### src/rtl/ddr_pkg.sv
// Shared types and constants for the DDR controller write path.
// Holds the write-staging defaults, the per-slot countdown state encoding
// and the helper that turns CAS write latency into a release delay.
package ddr_pkg;

  // Default geometry of the write-burst staging buffer
  localparam int STAGE_DEPTH   = 8;
  localparam int STAGE_MAX_OUT = 4;

  // Field widths of one staged burst entry and of the CWL setting
  localparam int ENTRY_BL_W  = 4;
  localparam int ENTRY_PRE_W = 2;
  localparam int CWL_W       = 5;

  // One BL8 burst of x8 data, beat 0 in the low byte
  typedef logic [63:0] wr_data_type;

  // Life cycle of one outstanding-write countdown slot
  typedef enum logic [1:0] {
    SLOT_FREE    = 2'd0,
    SLOT_COUNT   = 2'd1,
    SLOT_RELEASE = 2'd2
  } slot_state_t;

  // Clocks from the WRITE command until the burst must reach the
  // serializer: CWL minus the preamble the serializer adds in front,
  // but never less than one clock so a release can always be scheduled.
  function automatic logic [CWL_W-1:0] wr_release_delay(
    input logic [CWL_W-1:0]       cwlVal,
    input logic [ENTRY_PRE_W-1:0] preVal
  );
    logic [CWL_W-1:0] preExt;
    preExt = {{(CWL_W - ENTRY_PRE_W){1'b0}}, preVal};
    if (cwlVal > preExt) begin
      return cwlVal - preExt;
    end
    return CWL_W'(1);
  endfunction

endpackage

### src/rtl/ctrl_sync_fifo.sv
// Single-clock FIFO used to stage write bursts.
// Besides the head entry it exposes a narrow "peek" field of the entry a
// given number of places behind the head, so the owner can look at entries
// that are queued but not yet the next to leave.
module ctrl_sync_fifo
  import ddr_pkg::*;
#(
  parameter int WIDTH  = 70,
  parameter int DEPTH  = 8,
  parameter int PEEK_W = 2,
  localparam int AW    = $clog2(DEPTH),
  localparam int LW    = $clog2(DEPTH + 1)
) (
  input  logic              clk,
  input  logic              rst_n,
  input  logic              i_push,
  input  logic [WIDTH-1:0]  i_wdata,
  input  logic              i_pop,
  input  logic [AW-1:0]     i_peekOfs,
  output logic [WIDTH-1:0]  o_headData,
  output logic [PEEK_W-1:0] o_peekData,
  output logic [LW-1:0]     o_level,
  output logic              o_full
);

  logic [WIDTH-1:0] r_mem [DEPTH];
  logic [AW-1:0]    r_wrPtr;
  logic [AW-1:0]    r_rdPtr;
  logic [LW-1:0]    r_level;
  logic [AW-1:0]    w_peekIdx;
  logic [WIDTH-1:0] w_peekEntry;
  logic             w_empty;
  logic             w_doPush;
  logic             w_doPop;

  assign o_full      = (r_level == LW'(DEPTH));
  assign w_empty     = (r_level == '0);
  assign w_doPush    = i_push && !o_full;
  assign w_doPop     = i_pop && !w_empty;
  assign w_peekIdx   = r_rdPtr + i_peekOfs;
  assign w_peekEntry = r_mem[w_peekIdx];
  assign o_headData  = r_mem[r_rdPtr];
  assign o_peekData  = w_peekEntry[PEEK_W-1:0];
  assign o_level     = r_level;

  // Storage array; contents need no reset because level gates every read
  always_ff @(posedge clk) begin
    if (w_doPush) begin
      r_mem[r_wrPtr] <= i_wdata;
    end
  end

  // Pointers wrap naturally since DEPTH is a power of two
  always_ff @(posedge clk or negedge rst_n) begin
    if (!rst_n) begin
      r_wrPtr <= '0;
      r_rdPtr <= '0;
    end else begin
      if (w_doPush) begin
        r_wrPtr <= r_wrPtr + 1'b1;
      end
      if (w_doPop) begin
        r_rdPtr <= r_rdPtr + 1'b1;
      end
    end
  end

  // Occupancy; a push and a pop in the same cycle cancel out
  always_ff @(posedge clk or negedge rst_n) begin
    if (!rst_n) begin
      r_level <= '0;
    end else begin
      case ({w_doPush, w_doPop})
        2'b10:   r_level <= r_level + 1'b1;
        2'b01:   r_level <= r_level - 1'b1;
        default: r_level <= r_level;
      endcase
    end
  end

endmodule

### src/rtl/ctrl_wr_staging.sv
// Write-data staging between the host and the DQ/DQS serializer.
// Host bursts wait in a FIFO. Each WRITE command the scheduler issues claims
// the oldest unclaimed burst and starts a countdown slot of
// max(CWL - preamble, 1) clocks; when the countdown ends the burst leaves
// the FIFO head with a one-cycle out_vld. Slots are allocated and retired
// as a ring, so releases always come out in issue order.
module ctrl_wr_staging
  import ddr_pkg::*;
#(
  parameter int DEPTH   = STAGE_DEPTH,
  parameter int MAX_OUT = STAGE_MAX_OUT,
  parameter int DATA_W  = $bits(wr_data_type)
) (
  input  logic                   CK_t,
  input  logic                   reset_n,
  input  logic                   wr_req_vld,
  output logic                   wr_req_rdy,
  input  logic [DATA_W-1:0]      wr_req_data,
  input  logic [ENTRY_BL_W-1:0]  wr_req_bl,
  input  logic [ENTRY_PRE_W-1:0] wr_req_pre,
  input  logic                   wr_issue,
  input  logic [CWL_W-1:0]       cwl,
  output logic                   out_vld,
  output logic [DATA_W-1:0]      out_data,
  output logic [ENTRY_BL_W-1:0]  out_bl,
  output logic [ENTRY_PRE_W-1:0] out_pre,
  output logic [3:0]             level,
  output logic                   underflow_err,
  output logic                   overflow_err
);

  localparam int ENTRY_W = DATA_W + ENTRY_BL_W + ENTRY_PRE_W;
  localparam int AW      = $clog2(DEPTH);
  localparam int LW      = $clog2(DEPTH + 1);
  localparam int SW      = (MAX_OUT > 1) ? $clog2(MAX_OUT) : 1;
  localparam int BW      = $clog2(MAX_OUT + 1);

  // FIFO side
  logic [ENTRY_W-1:0]     w_pushEntry;
  logic [ENTRY_W-1:0]     w_headEntry;
  logic [DATA_W-1:0]      w_headData;
  logic [ENTRY_BL_W-1:0]  w_headBl;
  logic [ENTRY_PRE_W-1:0] w_headPre;
  logic [ENTRY_PRE_W-1:0] w_peekPre;
  logic [LW-1:0]          w_fifoLevel;
  logic                   w_fifoFull;
  logic                   w_push;

  // Countdown slots
  slot_state_t            r_slotState [MAX_OUT];
  logic [CWL_W-1:0]       r_slotCnt   [MAX_OUT];
  logic [SW-1:0]          r_allocPtr;
  logic [SW-1:0]          r_relPtr;
  logic [BW-1:0]          r_busyCnt;
  logic                   w_slotsFull;
  logic                   w_hasUncommitted;
  logic                   w_issueOk;
  logic                   w_release;
  logic [CWL_W-1:0]       w_issueDelay;

  // Output hold registers and sticky errors
  logic [DATA_W-1:0]      r_holdData;
  logic [ENTRY_BL_W-1:0]  r_holdBl;
  logic [ENTRY_PRE_W-1:0] r_holdPre;
  logic                   r_underflow;
  logic                   r_overflow;

  // Advance a slot ring pointer, wrapping at MAX_OUT
  function automatic logic [SW-1:0] nextSlot(input logic [SW-1:0] ptr);
    return (ptr == SW'(MAX_OUT - 1)) ? '0 : ptr + 1'b1;
  endfunction

  assign w_pushEntry = {wr_req_data, wr_req_bl, wr_req_pre};
  assign w_push      = wr_req_vld && wr_req_rdy;
  assign wr_req_rdy  = !w_fifoFull;
  assign level       = 4'(w_fifoLevel);

  ctrl_sync_fifo #(
    .WIDTH  (ENTRY_W),
    .DEPTH  (DEPTH),
    .PEEK_W (ENTRY_PRE_W)
  ) u_burstFifo (
    .clk        (CK_t),
    .rst_n      (reset_n),
    .i_push     (w_push),
    .i_wdata    (w_pushEntry),
    .i_pop      (w_release),
    .i_peekOfs  (AW'(r_busyCnt)),
    .o_headData (w_headEntry),
    .o_peekData (w_peekPre),
    .o_level    (w_fifoLevel),
    .o_full     (w_fifoFull)
  );

  assign w_headData = w_headEntry[ENTRY_W-1:ENTRY_BL_W+ENTRY_PRE_W];
  assign w_headBl   = w_headEntry[ENTRY_PRE_W +: ENTRY_BL_W];
  assign w_headPre  = w_headEntry[ENTRY_PRE_W-1:0];

  // Entries already claimed by a slot sit at the FIFO head, so the oldest
  // unclaimed entry is r_busyCnt places behind it; that is where the peek
  // looks for the preamble that shortens the countdown.
  assign w_slotsFull      = (r_busyCnt == BW'(MAX_OUT));
  assign w_hasUncommitted = (int'(w_fifoLevel) > int'(r_busyCnt));
  assign w_issueOk        = wr_issue && !w_slotsFull && w_hasUncommitted;
  assign w_issueDelay     = wr_release_delay(cwl, w_peekPre);

  // Only the oldest slot may release; younger slots that already reached
  // zero wait in RELEASE until they become the oldest.
  assign w_release = (r_slotState[r_relPtr] == SLOT_RELEASE);

  // While nothing is released the outputs keep showing the last burst
  assign out_vld  = w_release;
  assign out_data = w_release ? w_headData : r_holdData;
  assign out_bl   = w_release ? w_headBl   : r_holdBl;
  assign out_pre  = w_release ? w_headPre  : r_holdPre;

  assign underflow_err = r_underflow;
  assign overflow_err  = r_overflow;

  // Slot state machines: count down, release oldest, allocate on issue.
  // A delay of one goes straight to RELEASE so the burst leaves on the
  // clock right after the WRITE command.
  always_ff @(posedge CK_t or negedge reset_n) begin
    if (!reset_n) begin
      for (int i = 0; i < MAX_OUT; i++) begin
        r_slotState[i] <= SLOT_FREE;
        r_slotCnt[i]   <= '0;
      end
      r_allocPtr <= '0;
      r_relPtr   <= '0;
      r_busyCnt  <= '0;
    end else begin
      for (int i = 0; i < MAX_OUT; i++) begin
        if (r_slotState[i] == SLOT_COUNT) begin
          if (r_slotCnt[i] <= CWL_W'(1)) begin
            r_slotState[i] <= SLOT_RELEASE;
            r_slotCnt[i]   <= '0;
          end else begin
            r_slotCnt[i] <= r_slotCnt[i] - 1'b1;
          end
        end
      end
      if (w_release) begin
        r_slotState[r_relPtr] <= SLOT_FREE;
        r_relPtr              <= nextSlot(r_relPtr);
      end
      if (w_issueOk) begin
        r_slotState[r_allocPtr] <= (w_issueDelay == CWL_W'(1)) ? SLOT_RELEASE : SLOT_COUNT;
        r_slotCnt[r_allocPtr]   <= w_issueDelay - 1'b1;
        r_allocPtr              <= nextSlot(r_allocPtr);
      end
      case ({w_issueOk, w_release})
        2'b10:   r_busyCnt <= r_busyCnt + 1'b1;
        2'b01:   r_busyCnt <= r_busyCnt - 1'b1;
        default: r_busyCnt <= r_busyCnt;
      endcase
    end
  end

  // Capture each released burst so the outputs can hold it afterwards
  always_ff @(posedge CK_t or negedge reset_n) begin
    if (!reset_n) begin
      r_holdData <= '0;
      r_holdBl   <= '0;
      r_holdPre  <= '0;
    end else if (w_release) begin
      r_holdData <= w_headData;
      r_holdBl   <= w_headBl;
      r_holdPre  <= w_headPre;
    end
  end

  // Sticky error flags for dropped WRITE commands; only reset clears them
  always_ff @(posedge CK_t or negedge reset_n) begin
    if (!reset_n) begin
      r_underflow <= 1'b0;
      r_overflow  <= 1'b0;
    end else begin
      if (wr_issue && !w_hasUncommitted) begin
        r_underflow <= 1'b1;
      end
      if (wr_issue && w_slotsFull) begin
        r_overflow <= 1'b1;
      end
    end
  end

endmodule
### config.mk
export PLATFORM = asap7
export DESIGN_NAME = ctrl_wr_staging
export DESIGN_NICKNAME = d
export VERILOG_FILES = /design/src/rtl/ddr_pkg.sv /design/src/rtl/ctrl_sync_fifo.sv /design/src/rtl/ctrl_wr_staging.sv
export SDC_FILE = /design/constraint.sdc
export NUM_CORES = 1
export LEC_CHECK = 0
export BUFFER_PORTS_ARGS = -buffer_cell BUFx2_ASAP7_75t_R
export CAP_MARGIN = 40
export CORE_UTILIZATION = 62
export CORNER = TC
export DETAILED_ROUTE_END_ITERATION = 8
export HOLD_SLACK_MARGIN = 10.0
export PLACE_DENSITY = 0.92
export SKIP_LAST_GASP = 1
export SLEW_MARGIN = 15
export SYNTH_ARGS = -nofsm -noshare
export SYNTH_HDL_FRONTEND = slang
export SYNTH_SLANG_ARGS = --single-unit
### constraint.sdc
# times in ps, capacitances in fF
create_clock -name CK_t -period 700 [get_ports CK_t]
set_input_delay 70 -clock CK_t [delete_from_list [all_inputs] [get_ports CK_t]]
set_output_delay 70 -clock CK_t [all_outputs]
set_load 5 [all_outputs]
### asap7_excerpts/config.mk
# From asap7/config.mk (excerpt)
# A value set with ?= is a default, which the design's own settings replace.
export DONT_USE_CELLS          = *x1p*_ASAP7* *xp*_ASAP7*
export DONT_USE_CELLS          += SDF* ICG*
export IO_PLACER_H             ?= M4
export IO_PLACER_V             ?= M5
export MIN_ROUTING_LAYER       ?= M2
export MIN_CLK_ROUTING_LAYER   ?= M4
export MAX_ROUTING_LAYER       ?= M7
### asap7_excerpts/tech.lef
# From asap7/lef/asap7_tech_1x_201209.lef (excerpt)
LAYER M1
  TYPE ROUTING ;
  DIRECTION VERTICAL ;
  PITCH 0.036 ;
  WIDTH 0.018 ;
END M1
LAYER M2
  TYPE ROUTING ;
  DIRECTION HORIZONTAL ;
  WIDTH 0.018 ;
  PITCH 0.045 0.036 ;
END M2
LAYER M3
  TYPE ROUTING ;
  DIRECTION VERTICAL ;
  PITCH 0.036 ;
  WIDTH 0.018 ;
END M3
LAYER M4
  TYPE ROUTING ;
  DIRECTION HORIZONTAL ;
  PITCH 0.048 ;
  WIDTH 0.024 ;
END M4
LAYER M5
  TYPE ROUTING ;
  DIRECTION VERTICAL ;
  PITCH 0.048 ;
  WIDTH 0.024 ;
END M5
LAYER M6
  TYPE ROUTING ;
  DIRECTION HORIZONTAL ;
  PITCH 0.064 ;
  WIDTH 0.032 ;
END M6
LAYER M7
  TYPE ROUTING ;
  DIRECTION VERTICAL ;
  PITCH 0.064 ;
  WIDTH 0.032 ;
  TYPE ROUTING ;
  DIRECTION VERTICAL ;
END M7
# From asap7/lef/asap7sc7p5t_28_R_1x_220121a.lef (excerpt)
SITE asap7sc7p5t
  CLASS CORE ;
  SIZE 0.054 BY 0.270 ;
END asap7sc7p5t
### asap7_excerpts/setRC.tcl
# From asap7/setRC.tcl (excerpt)
# Resistance in kohm and capacitance in fF, per um of wire. Final timing uses extracted values instead.
set_layer_rc -layer M2 -resistance 4.62311E-02 -capacitance 1.84542E-01
set_layer_rc -layer M3 -resistance 3.63251E-02 -capacitance 1.53955E-01
set_layer_rc -layer M4 -resistance 2.03083E-02 -capacitance 1.89434E-01
set_layer_rc -layer M5 -resistance 1.93005E-02 -capacitance 1.71593E-01
set_layer_rc -layer M6 -resistance 1.18619E-02 -capacitance 1.76146E-01
set_layer_rc -layer M7 -resistance 1.25311E-02 -capacitance 1.47030E-01
set_wire_rc -signal -resistance 3.23151E-02 -capacitance 1.73323E-01
set_wire_rc -clock -resistance 5.13971E-02 -capacitance 1.44549E-01
### asap7_excerpts/cells.lib
/* An excerpt, not the whole library; the values are those that the flow read. It holds, for a
   selection of cell families, the type with the most total area after synthesis (run 1). It also
   covers part of the worst setup path after synthesis (run 1). Some of that path's arcs have their
   delay table, with only the index points near the path's slews and loads. Of an arc's conditions,
   only those that set its delay on the path are kept. All files have the units and conditions of
   the first. Everything else is left out. */
/* asap7/lib/NLDM/asap7sc7p5t_AO_RVT_TT_nldm_211120.lib.gz */
library (asap7sc7p5t_AO_RVT_TT_nldm_211120) {
  delay_model : table_lookup;
  capacitive_load_unit (1,ff);
  leakage_power_unit : "1pW";
  time_unit : "1ps";
  voltage_unit : "1V";
  nom_temperature : 25;
  nom_voltage : 0.7;
  operating_conditions (PVT_0P7V_25C) {
    process : 1;
    temperature : 25;
    voltage : 0.7;
  }
  cell (AO21x1_ASAP7_75t_R) {
    area : 0.08748;
    leakage_power () {
      value : 121.333;
    }
    pin (Y) {
      direction : output;
      function : "(A1 * A2) + (B)";
      max_capacitance : 46.08;
    }
    pin (A1) {
      direction : input;
      capacitance : 0.556025;
    }
    pin (A2) {
      direction : input;
      capacitance : 0.57002;
    }
    pin (B) {
      direction : input;
      capacitance : 0.570737;
    }
  }
}
/* asap7/lib/NLDM/asap7sc7p5t_OA_RVT_TT_nldm_211120.lib.gz */
library (asap7sc7p5t_OA_RVT_TT_nldm_211120) {
  lu_table_template (delay_template_7x7_x1) {
    variable_1 : input_net_transition;
    variable_2 : total_output_net_capacitance;
  }
  cell (OA211x2_ASAP7_75t_R) {
    area : 0.11664;
    leakage_power () {
      value : 158.446;
    }
    pin (Y) {
      direction : output;
      function : "(A1 * B * C) + (A2 * B * C)";
      max_capacitance : 92.16;
      timing () {
        related_pin : "B";
        timing_sense : positive_unate;
        timing_type : combinational;
        when : "(A1 * A2 * C)";
        cell_fall (delay_template_7x7_x1) {
          index_1 ("5, 10, 20");
          index_2 ("1.44, 2.88");
          values ( \
            "35.09, 39.0991", \
            "36.8354, 40.8781", \
            "40.1358, 44.159" \
          );
        }
      }
    }
    pin (A1) {
      direction : input;
      capacitance : 0.488092;
    }
    pin (A2) {
      direction : input;
      capacitance : 0.516908;
    }
    pin (B) {
      direction : input;
      capacitance : 0.393812;
    }
    pin (C) {
      direction : input;
      capacitance : 0.404454;
    }
  }
}
/* asap7/lib/NLDM/asap7sc7p5t_SEQ_RVT_TT_nldm_220123.lib */
library (asap7sc7p5t_SEQ_RVT_TT_nldm_220123) {
  lu_table_template (delay_template_7x7) {
    variable_1 : input_net_transition;
    variable_2 : total_output_net_capacitance;
  }
  cell (DFFASRHQNx1_ASAP7_75t_R) {
    area : 0.37908;
    pin (QN) {
      direction : output;
      function : "IQN";
      max_capacitance : 46.08;
      timing () {
        related_pin : "CLK";
        timing_sense : non_unate;
        timing_type : rising_edge;
        cell_fall (delay_template_7x7) {
          index_1 ("5, 10, 20");
          index_2 ("0.72, 1.44");
          values ( \
            "52.3163, 58.133", \
            "54.0278, 59.8579", \
            "57.3852, 63.2169" \
          );
        }
      }
    }
    pin (CLK) {
      direction : input;
      capacitance : 0.462899;
    }
    pin (D) {
      direction : input;
      capacitance : 0.561679;
    }
    pin (RESETN) {
      direction : input;
      capacitance : 0.73979;
    }
    pin (SETN) {
      direction : input;
      capacitance : 1.07945;
    }
    ff (IQN,IQNN) {
      clear : "!SETN";
      clocked_on : "CLK";
      next_state : "!D";
      preset : "!RESETN";
    }
  }
  cell (DFFHQNx1_ASAP7_75t_R) {
    area : 0.2916;
    leakage_power () {
      value : 229.737;
    }
    pin (QN) {
      direction : output;
      function : "IQN";
      max_capacitance : 46.08;
    }
    pin (CLK) {
      direction : input;
      capacitance : 0.474736;
    }
    pin (D) {
      direction : input;
      capacitance : 0.558822;
    }
    ff (IQN,IQNN) {
      clocked_on : "CLK";
      next_state : "!D";
    }
  }
}
/* asap7/lib/NLDM/asap7sc7p5t_SIMPLE_RVT_TT_nldm_211120.lib.gz */
library (asap7sc7p5t_SIMPLE_RVT_TT_nldm_211120) {
  lu_table_template (delay_template_7x7_x1) {
    variable_1 : input_net_transition;
    variable_2 : total_output_net_capacitance;
  }
  cell (AND2x2_ASAP7_75t_R) {
    area : 0.08748;
    pin (Y) {
      direction : output;
      function : "(A * B)";
      max_capacitance : 92.16;
      timing () {
        related_pin : "A";
        timing_sense : positive_unate;
        timing_type : combinational;
        cell_rise (delay_template_7x7_x1) {
          index_1 ("10, 20");
          index_2 ("2.88, 5.76");
          values ( \
            "24.452, 30.7625", \
            "26.7769, 33.0713" \
          );
        }
      }
    }
    pin (A) {
      direction : input;
      capacitance : 0.483326;
    }
    pin (B) {
      direction : input;
      capacitance : 0.526322;
    }
  }
  cell (FAx1_ASAP7_75t_R) {
    area : 0.20412;
    pin (CON) {
      direction : output;
      function : "(!A * !B) + (!A * !CI) + (!B * !CI)";
      max_capacitance : 46.08;
      timing () {
        related_pin : "CI";
        timing_sense : negative_unate;
        timing_type : combinational;
        when : "(A * !B)";
        cell_fall (delay_template_7x7_x1) {
          index_1 ("5, 10, 20");
          index_2 ("1.44, 2.88");
          values ( \
            "18.3907, 26.7797", \
            "20.0678, 28.4641", \
            "23.1991, 31.6901" \
          );
        }
      }
    }
    pin (SN) {
      direction : output;
      function : "(A * B * !CI) + (A * !B * CI) + (!A * B * CI) + (!A * !B * !CI)";
      max_capacitance : 46.08;
    }
    pin (A) {
      direction : input;
      capacitance : 1.82696;
    }
    pin (B) {
      direction : input;
      capacitance : 1.99671;
    }
    pin (CI) {
      direction : input;
      capacitance : 1.49446;
    }
  }
  cell (NOR2x1_ASAP7_75t_R) {
    area : 0.08748;
    leakage_power () {
      value : 82.0628;
    }
    pin (Y) {
      direction : output;
      function : "(!A * !B)";
      max_capacitance : 46.08;
      timing () {
        related_pin : "B";
        timing_sense : negative_unate;
        timing_type : combinational;
        cell_rise (delay_template_7x7_x1) {
          index_1 ("10, 20, 40");
          index_2 ("1.44, 2.88, 5.76");
          values ( \
            "12.7294, 18.3724, 29.6078", \
            "15.8252, 21.623, 32.8967", \
            "20.4139, 27.8606, 39.4473" \
          );
        }
      }
    }
    pin (A) {
      direction : input;
      capacitance : 1.00136;
    }
    pin (B) {
      direction : input;
      capacitance : 1.01718;
    }
  }
  cell (OR3x1_ASAP7_75t_R) {
    area : 0.08748;
    pin (Y) {
      direction : output;
      function : "(A) + (B) + (C)";
      max_capacitance : 46.08;
      timing () {
        related_pin : "C";
        timing_sense : positive_unate;
        timing_type : combinational;
        cell_rise (delay_template_7x7_x1) {
          index_1 ("20, 40");
          index_2 ("0.72, 1.44, 2.88");
          values ( \
            "19.1532, 22.2542, 28.1275", \
            "23.645, 26.787, 32.7036" \
          );
        }
      }
    }
    pin (A) {
      direction : input;
      capacitance : 0.591509;
    }
    pin (B) {
      direction : input;
      capacitance : 0.553062;
    }
    pin (C) {
      direction : input;
      capacitance : 0.553348;
    }
  }
}
The excerpt's cells in the synthesized netlist (run 1)
- cells by type (cell type ; number ; total area (µm²)):
    DFFHQNx1 ; 560 ; 163.296
    AO21x1 ; 791 ; 69.197
    NOR2x1 ; 644 ; 56.337
    DFFASRHQNx1 ; 117 ; 44.352
    OA211x2 ; 222 ; 25.894
    OR3x1 ; 88 ; 7.698
    AND2x2 ; 84 ; 7.348
    FAx1 ; 2 ; 0.408
    types not in the excerpt (28) ; 1044 ; 80.365
    total ; 3552 ; 454.896

Cell delays on the worst setup path before layout (run 1)
Ideal clock, no wire load.
- path type: reg-to-reg
- launch clock arrival: 0.0 ps
- arcs (cell type ; timing arc ; transitions ; slew at the input (ps) ; fanout ; load (fF) ; cell delay (ps) ; arrival at the output (ps)):
    DFFASRHQNx1 ; CLK -> QN ; rise -> fall ; 0.0 ; 1 ; 0.63 ; 49.9 ; 49.9
    BUFx3 ; A -> Y ; fall -> fall ; 20.4 ; 8 ; 5.69 ; 28.0 ; 77.9
    BUFx2 ; A -> Y ; fall -> fall ; 17.4 ; 10 ; 5.34 ; 30.3 ; 108.2
    BUFx2 ; A -> Y ; fall -> fall ; 22.4 ; 10 ; 7.06 ; 35.0 ; 143.2
    NOR2x1 ; B -> Y ; fall -> rise ; 28.0 ; 1 ; 1.49 ; 17.9 ; 161.1
    FAx1 ; CI -> SN ; rise -> rise ; 22.2 ; 4 ; 2.21 ; 66.1 ; 227.2
    BUFx3 ; A -> Y ; rise -> rise ; 73.7 ; 10 ; 7.74 ; 41.1 ; 268.3
    NAND2x1 ; B -> Y ; rise -> fall ; 28.2 ; 1 ; 0.40 ; 9.8 ; 278.1
    OA211x2 ; C -> Y ; fall -> fall ; 11.0 ; 2 ; 1.10 ; 38.0 ; 316.2
    OR3x1 ; B -> Y ; fall -> fall ; 14.4 ; 4 ; 1.85 ; 34.9 ; 351.1
    AND2x2 ; A -> Y ; fall -> fall ; 19.5 ; 5 ; 4.16 ; 30.7 ; 381.8
    INVx2 ; A -> Y ; fall -> rise ; 18.8 ; 5 ; 3.67 ; 16.0 ; 397.8
    FAx1 ; CI -> CON ; rise -> fall ; 20.0 ; 3 ; 2.42 ; 29.0 ; 426.8
    INVx1 ; A -> Y ; fall -> rise ; 43.1 ; 2 ; 1.49 ; 21.6 ; 448.3
    OR3x1 ; C -> Y ; rise -> rise ; 24.6 ; 2 ; 1.47 ; 23.4 ; 471.8
    AND2x2 ; A -> Y ; rise -> rise ; 16.4 ; 6 ; 3.90 ; 28.2 ; 499.9
    INVx1 ; A -> Y ; rise -> fall ; 22.3 ; 1 ; 0.39 ; 8.9 ; 508.8
    OA211x2 ; B -> Y ; fall -> fall ; 8.9 ; 1 ; 0.57 ; 34.0 ; 542.8
    AO21x1 ; B -> Y ; fall -> fall ; 12.6 ; 1 ; 0.55 ; 22.0 ; 564.9
    OR3x1 ; C -> Y ; fall -> fall ; 8.8 ; 4 ; 2.08 ; 35.0 ; 599.9
    AO32x1 ; A3 -> Y ; fall -> fall ; 20.9 ; 1 ; 0.56 ; 33.4 ; 633.3
- arrival: 633.3 ps
- required time: 691.3 ps
- path slack: 58.0 ps

==> out/qor.csv, run 1 <==
metric,value,unit
first_global_vias,27100,
setup-tns-final,0,ps
hold_path_class,input port to async pin,
slew_headroom,-1.24,%
timing.fmax,1450,MHz
cts.sinks,677,
drc,0,
critical_path_class,flip-flop to output port,
async_flop_share,17.3,%
clk_pin_slew,16,ps
status,"finished, violations left",
nFillCells,3572,
grt_max_degree,181,
syn_area,455,µm²
crit_chain,"BUFx6f, BUFx10, OA211x2, OR3x1, OA21x2, AO21x1, BUFx2",
grtUsageTotal,11.8,%
layout-drive-gt1-share,20.7,%
violations,slew limit,
die-area,846,µm²
antennaDiodeCount,0,
synth_cell_type_count,36,
cp_top_family,buffers and inverters,
drtIter0Drc,1004,
ys_ff_latch,677,
period_share,98.9,%
coreArea,730,µm²
clockBufferDepth,3,
final_common_cell,AO21x1,
synth-seq-area-share,45.6,%
placed_cell_area,466,µm²
synthFlopType,DFFHQNx1,
cp_max_fo,149,
worst_slack,7.98,ps
slowest_stage,OA211x2,
register_area,208,µm²
end_kind,output port,
numCtsBuffers,37,
cpPeakStageDelay,87,ps
cts-root-buf,BUFx8,
postCtsSetupBuffers,0,
cap_violations,0,
rows,100,
firstDrtPassIters,4,
reg2reg_setup_slack,88,ps
place.gp.congestion,0.580,
gr-total-overflow,0,
multi_input_area,214,µm²
rsz0062_at_grt,false,
routed_wl,8.59,mm
ff2ff_path_depth,17,
start_util,62.3,%
drt.antenna.violating_nets,0,
drt-wirelength-per-cell,2.15,µm
finalNetCount,3790,
period_needed,692,ps
required,630,ps
vias,30200,
grt_pass1_wl,13.5,mm
synth_warnings,1,
fin_skew,11.4,ps
rr_startpoint,r_busyCnt[0],
slew_viol_final,19,
crit_arrival,622,ps
cts_tree,done,
pin_count,157,
h-tree-depth,2,
clock_latency,99,ps
postSynthCellCount,3552,
hold_viol_final,0,
leakage,371,nW
syn2layout_area_growth,7.11,%
dp_hpwl,4.98,mm
chipHeight,29.1,µm
worstMarginPinSlew,324,ps
fin_area,487,µm²
cp_num_buf_inv,3,
setup_viol_count_final,0,
final_cell_mix,"AO21x1, NOR2x1, DFFHQNx1",
avgViaCountPerCell,7.56,
vdd_drop_max,12.7,mV
utilization,66.7,%
rr_endpoint,r_slotCnt[3],
portBuffers,156,
critPathLaunchType,flip-flop,
die_x,29.1,µm
syn-mean-instance-area,0.128,µm²
dp_slack,101,ps
powerDensity,14700,mW/mm²
-- layer usage --
metal  part of all wire, %  routed length [µm]  global-route usage [%]
M7                       0                   0                       0
M6                       0                   0                       0
M5                     1.9                 161                    1.67
M4                      13                1090                    2.15
M3                      49                4200                    24.5
M2                      37                3140                    29.3
-- how the worst max path moves through the flow --
stage | from | endpoint | slack, ps | depth (start not counted)
after floorplan | u_burstFifo.r_rdPtr[0] | r_slotCnt[13] | 58 | 20
after global placement | r_busyCnt[0] | r_slotCnt[3] | 110 | 17
after detailed placement | r_busyCnt[0] | r_slotCnt[3] | 101 | 17
after CTS | u_burstFifo.r_rdPtr[0] | out_data[45] | 65 | 8
after global routing | u_burstFifo.r_rdPtr[0] | out_data[18] | 17 | 7
final | u_burstFifo.r_rdPtr[0] | out_data[18] | 8 | 7
-- metrics by stage --
step / total power, mW / instances / hold slack (ps)
floorplan: 5.87 / 3668 / 48.8
global placement: 6.26 / 3842 / 64.8
detailed placement: 6.33 / 3848 / 65.0
CTS: 7.16 / 3988 / 10.6
global route: 7.41 / 3989 / 11.8
finish: 7.18 / 3989 / 10.2
-- kinds of logic after synthesis --
kind of cell               count (synthesis)  share of synthesized area [%]
DFF                                      677                           45.6
buffers and inverters                    587                           7.35
and+or+nand+nor                         1108                           21.5
xor gates and xnor gates                  32                           1.13
adders and majority gates                  3                          0.119
AOI/OAI and AO/OA                       1144                           24.3
other                                      1                        0.00962
-- final cells by class --
class	count	area share [%]
tie cells	117	1.05
clock buffers	54	2.85
multi-input cells	2287	43.9
inverters	326	2.94
clock inverters	14	0.425
well taps	251	1.50
flip-flops and latches	677	42.6
repair buffers	263	4.74
-- flip-flops by register name, summed over array words and instances, names as in the netlist --
signal               cells
r_holdBl                 4
u_burstFifo.r_wrPtr      3
u_burstFifo.r_rdPtr      3
r_holdData              64
r_slotState              8
r_holdPre                2
overflow_err             1
u_burstFifo.o_level      4
r_busyCnt                3
u_burstFifo.r_mem      560
r_relPtr                 2
underflow_err            1
r_allocPtr               2
r_slotCnt               20
-- cell usage after synthesis, drive strengths merged (2+ instances only) --
library cell  count  area [µm²]
NOR2            644        56.3
AO21            791        69.2
DFFHQN          560         163
DFFASRHQN       117        44.4
XOR2              3       0.481
OAI21             7       0.816
FA                2       0.408
AO32             10        1.17
AO211             6        1.40
AOI21             6       0.700
AOI22             2       0.292
AND3             24        2.10
NAND2           232        20.3
NOR3              3       0.481
AND4             13        1.33
BUF             261        19.1
AOI211            9        1.57
OR3              88        7.70
OR4              11        1.12
OR2               6       0.525
AND2             84        7.35
AND5              3       0.350
OA211           222        25.9
XNOR2            29        4.68
INV             326        14.3
OA21             87        8.88
-- worst reg2reg max path, stage by stage (launching register included) --
cell,delay [ps]
DFFASRHQNx1,92
NOR2x1,27
FAx1,48
BUFx3,38
NAND2x1,15
OA211x2,40
OR3x1,38
AND2x2,33
INVx2,19
FAx1,33
INVx1,24
OR3x1,25
AND2x2,30
INVx1,10
OA211x2,35
AO21x1,23
OR3x1,40
AO32x1,37
-- power by group --
part,switching (mW),leakage (nW),internal [mW],total [mW]
sequential,0.431,149,2.21,2.64
clock,0.406,23.3,0.426,0.831
combinational,1.86,199,1.85,3.71
-- repair_timing --
item                                   CTS  global route
gates resized for setup                  0             0
hold buffers                            72             0
endpoints found under the hold margin  502             0
No activity file was read; power rests on OpenSTA's default activity.
==> run 2: changes to the inputs <==
Settings changed: CAP_MARGIN 40 to 20, PLACE_DENSITY 0.92 to 0.83.
==> out/qor.csv, run 2 (synthesis results as in run 1) <==
metric,value,unit
totalPowerFinal,7.13,mW
place.gp.congestion,0.553,
clockBufferDepth,3,
drt-wirelength-per-cell,2.09,µm
antennaDiodeCount,0,
drtIter0Drc,831,
cts-root-buf,BUFx8,
rr_endpoint,r_slotCnt[13],
leakage,368,nW
rr_startpoint,r_busyCnt[0],
clock_latency,98,ps
end_kind,output port,
utilization,66.5,%
routed_wl,8.32,mm
crit_top_cell,BUFx6f,
crit_arrival,597,ps
timing.fmax,1500,MHz
cpPeakStageDelay,87,ps
ff2ff_path_depth,17,
grt_pass1_wl,13.2,mm
period_share,95.3,%
first_global_vias,26500,
vias,29700,
layout-drive-gt1-share,20.7,%
largest_reg_flops,560,
reg2reg_setup_slack,97,ps
grt_max_degree,144,
period_needed,667,ps
worstMarginPinSlew,275,ps
avgViaCountPerCell,7.43,
firstDrtPassIters,6,
crit_chain,"BUFx6f, BUFx6f, OA211x2, OR3x1, OA21x2, AO21x1, BUFx2",
rows,100,
drt.antenna.violating_nets,0,
drc,0,
required,630,ps
chipHeight,29.1,µm
multi_input_area,214,µm²
register_area,208,µm²
hold_path_class,input port to async pin,
slowest_stage,DFFASRHQNx1,
m4_length,812,µm
slew_headroom,14.0,%
syn2layout_area_growth,6.75,%
finalNetCount,3792,
fin_skew,10.7,ps
setup-tns-final,0,ps
die-area,846,µm²
cap_violations,0,
cts_tree,done,
setup_viol_count_final,0,
final_common_cell,AO21x1,
slew_viol_final,0,
dr_wl_m3,4.05,mm
cp_max_fo,114,
hold_viol_final,0,
pin_count,157,
m2Wirelength,3.27,mm
status,"complete, no violations",
final_cell_mix,"AO21x1, NOR2x1, DFFHQNx1",
numCtsBuffers,36,
critical_path_class,flip-flop to output port,
rsz0062_at_grt,false,
gr-total-overflow,0,
grtUsageTotal,11.5,%
regMostFlops,u_burstFifo.r_mem,
clk_pin_slew,16,ps
die_x,29.1,µm
coreArea,730,µm²
nFillCells,3928,
critPathLaunchType,flip-flop,
portBuffers,156,
cts.sinks,677,
h-tree-depth,2,
vdd_drop_max,9.54,mV
powerDensity,14700,mW/mm²
dp_hpwl,4.67,mm
largestRegisters,"u_burstFifo.r_mem (560), r_holdData (64), r_slotCnt (20)",
start_util,62.3,%
## run 2: how the worst max path moves through the flow
stage                                      start       endpoint  slack [ps]  depth (start not counted)
after CTS                 u_burstFifo.r_rdPtr[0]   out_data[59]          63                          8
after global placement              r_busyCnt[0]   r_slotCnt[3]         112                         17
after global routing      u_burstFifo.r_rdPtr[0]   out_data[53]          24                          9
after floorplan           u_burstFifo.r_rdPtr[0]  r_slotCnt[13]          58                         20
after detailed placement            r_busyCnt[0]  r_slotCnt[13]         104                         17
final                     u_burstFifo.r_rdPtr[0]   out_data[37]          33                          7
## run 2: critical path, delay by kind of cell (launching register included)
kind / cells / cell delay, ps
buffers and inverters: 3 / 158
flip-flops: 1 / 87
AND/OR/NAND/NOR: 1 / 31
AO/OA/AOI/OAI: 3 / 122
## run 2: routing by layer
metal	part of all wire, %	vias to the layer above	track usage [%]
M1	-	11900	-
M2	39	16100	28.7
M3	49	1512	23.6
M4	9.8	169	1.72
M5	2.3	4	2.04
M6	0	0	0
M7	0	-	0
## run 2: layout make-up
class                           count  area share, %
Multi-Input combinational cell   2287           44.0
Tap cell                          251           1.51
Sequential cell                   677           42.8
Inverter                          326           2.95
Clock buffer                       59           2.97
Tie cell                          117           1.05
Timing Repair Buffer              266           4.61
Clock inverter                      6          0.123
## run 2: repair_timing
| item | CTS | global route |
|---|---|---|
| setup buffers | 0 | 0 |
| hold buffers | 75 | 0 |
| hold endpoints to repair | 532 | 0 |
| gates resized for setup | 0 | 0 |
## run 2: through the flow
| step | setup WS [ps] | std cells | area [µm²] | hold slack (ps) |
|---|---|---|---|---|
| 2_1_floorplan | 58.0 | 3668 | 460 | 48.8 |
| 3_3_place_gp | 112 | 3845 | 464 | 64.8 |
| 3_5_place_dp | 104 | 3845 | 464 | 64.8 |
| 4_1_cts | 63.5 | 3985 | 484 | 10.9 |
| 5_1_grt | 23.6 | 3989 | 486 | 11.4 |
| 6_report | 33.2 | 3989 | 486 | 17.2 |
## run 2: where the power goes
group | leakage (nW) | total (mW) | internal, mW | switching (mW)
Combinational | 196 | 3.68 | 1.84 | 1.84
Clock | 22.8 | 0.821 | 0.431 | 0.390
Sequential | 149 | 2.63 | 2.21 | 0.427
Total | 368 | 7.13 | 4.48 | 2.66
==> run 3: changes to the inputs <==
Settings changed: CORE_MARGIN set to 3, CORE_UTILIZATION 62 to 58, PLACE_DENSITY 0.83 to 0.79.
==> out/qor.csv, run 3 (synthesis results as in run 1) <==
metric,value,unit
setup-tns-final,0,ps
drc,0,
grt_max_degree,165,
pwr-share-comb,51.7,%
firstDrtPassIters,4,
gr-total-overflow,0,
coreArea,770,µm²
chipHeight,34.0,µm
antennaDiodeCount,0,
p_sw,2.68,mW
rsz0062_at_grt,false,
end_kind,output port,
drtIter0Drc,803,
nFillCells,4035,
fin_skew,8.97,ps
regMostFlops,u_burstFifo.r_mem,
internal-power,4.49,mW
period_needed,632,ps
crit_arrival,562,ps
vdd_drop_max,5.61,mV
numCtsBuffers,37,
hold_viol_final,0,
use_m2,22.4,%
final_common_cell,AO21x1,
cts-root-buf,BUFx8,
rr_endpoint,r_slotCnt[13],
swShare,37.4,%
dp_hpwl,5.15,mm
cts_tree,done,
holdWs,19.1,ps
avgViaCountPerCell,7.45,
required,630,ps
ff2ff_path_depth,18,
largest_reg_flops,560,
power.share.clock,11.6,%
die-area,0.00116,mm²
slew_headroom,12.1,%
cap_violations,0,
portBuffers,156,
pin_count,157,
final_cell_mix,"AO21x1, NOR2x1, DFFHQNx1",
layout-drive-gt1-share,20.7,%
drt.antenna.violating_nets,0,
drt-wirelength-per-cell,2.23,µm
cts.sinks,677,
die_x,34.0,µm
reg2reg_setup_slack,92,ps
utilization,63.2,%
rows,102,
cp_max_fo,157,
largestRegisters,"u_burstFifo.r_mem (560), r_holdData (64), r_slotCnt (20)",
slew_viol_final,0,
routed_wl,8.90,mm
start_util,59.1,%
clockBufferDepth,3,
timing.fmax,1580,MHz
worstMarginPinSlew,281,ps
grtUsageTotal,8.90,%
critPathLaunchType,flip-flop,
clock_latency,93,ps
syn2layout_area_growth,7.08,%
first_global_vias,26000,
period_share,90.2,%
status,"complete, no violations",
gr-usage-m4,1.74,%
setup_viol_count_final,0,
leakage,371,nW
powerDensity,14700,mW/mm²
place.gp.congestion,0.551,
critical_path_class,flip-flop to output port,
hold_path_class,input port to async pin,
vias,29800,
grt_pass1_wl,13.6,mm
h-tree-depth,2,
totalPowerFinal,7.17,mW
busiest_layer,M2,
global_route.usage.m3,17.5,%
finalNetCount,3795,
rr_startpoint,u_burstFifo.r_rdPtr[0],
clk_pin_slew,19,ps
sequentialPowerShare,36.7,%
-- run 3: metrics by stage --
step | instances | cell area (µm²) | setup WS, ps
floorplan | 3668 | 460 | 58.0
global placement | 3851 | 464 | 114
detailed placement | 3853 | 465 | 106
CTS | 3990 | 485 | 52.9
global route | 3996 | 487 | 28.0
finish | 3996 | 487 | 68.4
-- run 3: critical path, cell delays in order (launching register included) --
cell and delay [ps]:
DFFASRHQNx1 81, BUFx10 49, BUFx24 62, BUFx24 57, OA211x2 47, OR3x1 33
OA21x2 20, AO21x1 24, BUFx2 29
-- run 3: worst max path at each step --
| stage | start | endpoint | slack, ps | cells past startpoint |
|---|---|---|---|---|
| 2_1_floorplan | u_burstFifo.r_rdPtr[0] | r_slotCnt[13] | 58 | 20 |
| 3_3_place_gp | r_busyCnt[0] | r_slotCnt[13] | 114 | 17 |
| 3_5_place_dp | r_busyCnt[0] | r_slotCnt[3] | 106 | 17 |
| 6_report | u_burstFifo.r_rdPtr[0] | out_data[28] | 68 | 8 |
| 5_1_grt | u_burstFifo.r_rdPtr[0] | out_data[28] | 28 | 8 |
| 4_1_cts | u_burstFifo.r_rdPtr[0] | out_bl[3] | 53 | 8 |
-- run 3: layout make-up --
class	count	area (µm²)	share of cell area, %
Multi-Input combinational cell	2287	214	43.9
Sequential cell	677	208	42.6
Timing Repair Buffer	268	23.2	4.77
Clock buffer	57	14.6	3.00
Inverter	326	14.3	2.95
Tap cell	256	7.46	1.53
Tie cell	117	5.12	1.05
Clock inverter	8	0.904	0.186
-- run 3: power groups by stage --
stage	registers (mW)	clock network, mW	logic [mW]
6_report	2.63	0.832	3.71
5_1_grt	2.67	0.869	3.90
4_1_cts	2.64	0.839	3.69
3_5_place_dp	2.67	0	3.67
3_3_place_gp	2.67	0	3.64
2_1_floorplan	2.62	0	3.24
-- run 3: layer usage --
layer  share of wire, %  routed length (µm)  up-vias
M4                  9.7                 860      168
M2                   41                3660    16400
M5                  2.5                 225        4
M6                0.067                   6        0
M3                   47                4150     1378
M1                    -                   -    11900
M7                    0                   0        -
-- run 3: what timing repair did --
item                                   4_1_cts  5_1_grt
setup buffers                                0        2
hold buffers                                72        0
endpoints found under the hold margin      499        0
resized for setup                            0        0
setup endpoints to repair                    0       13
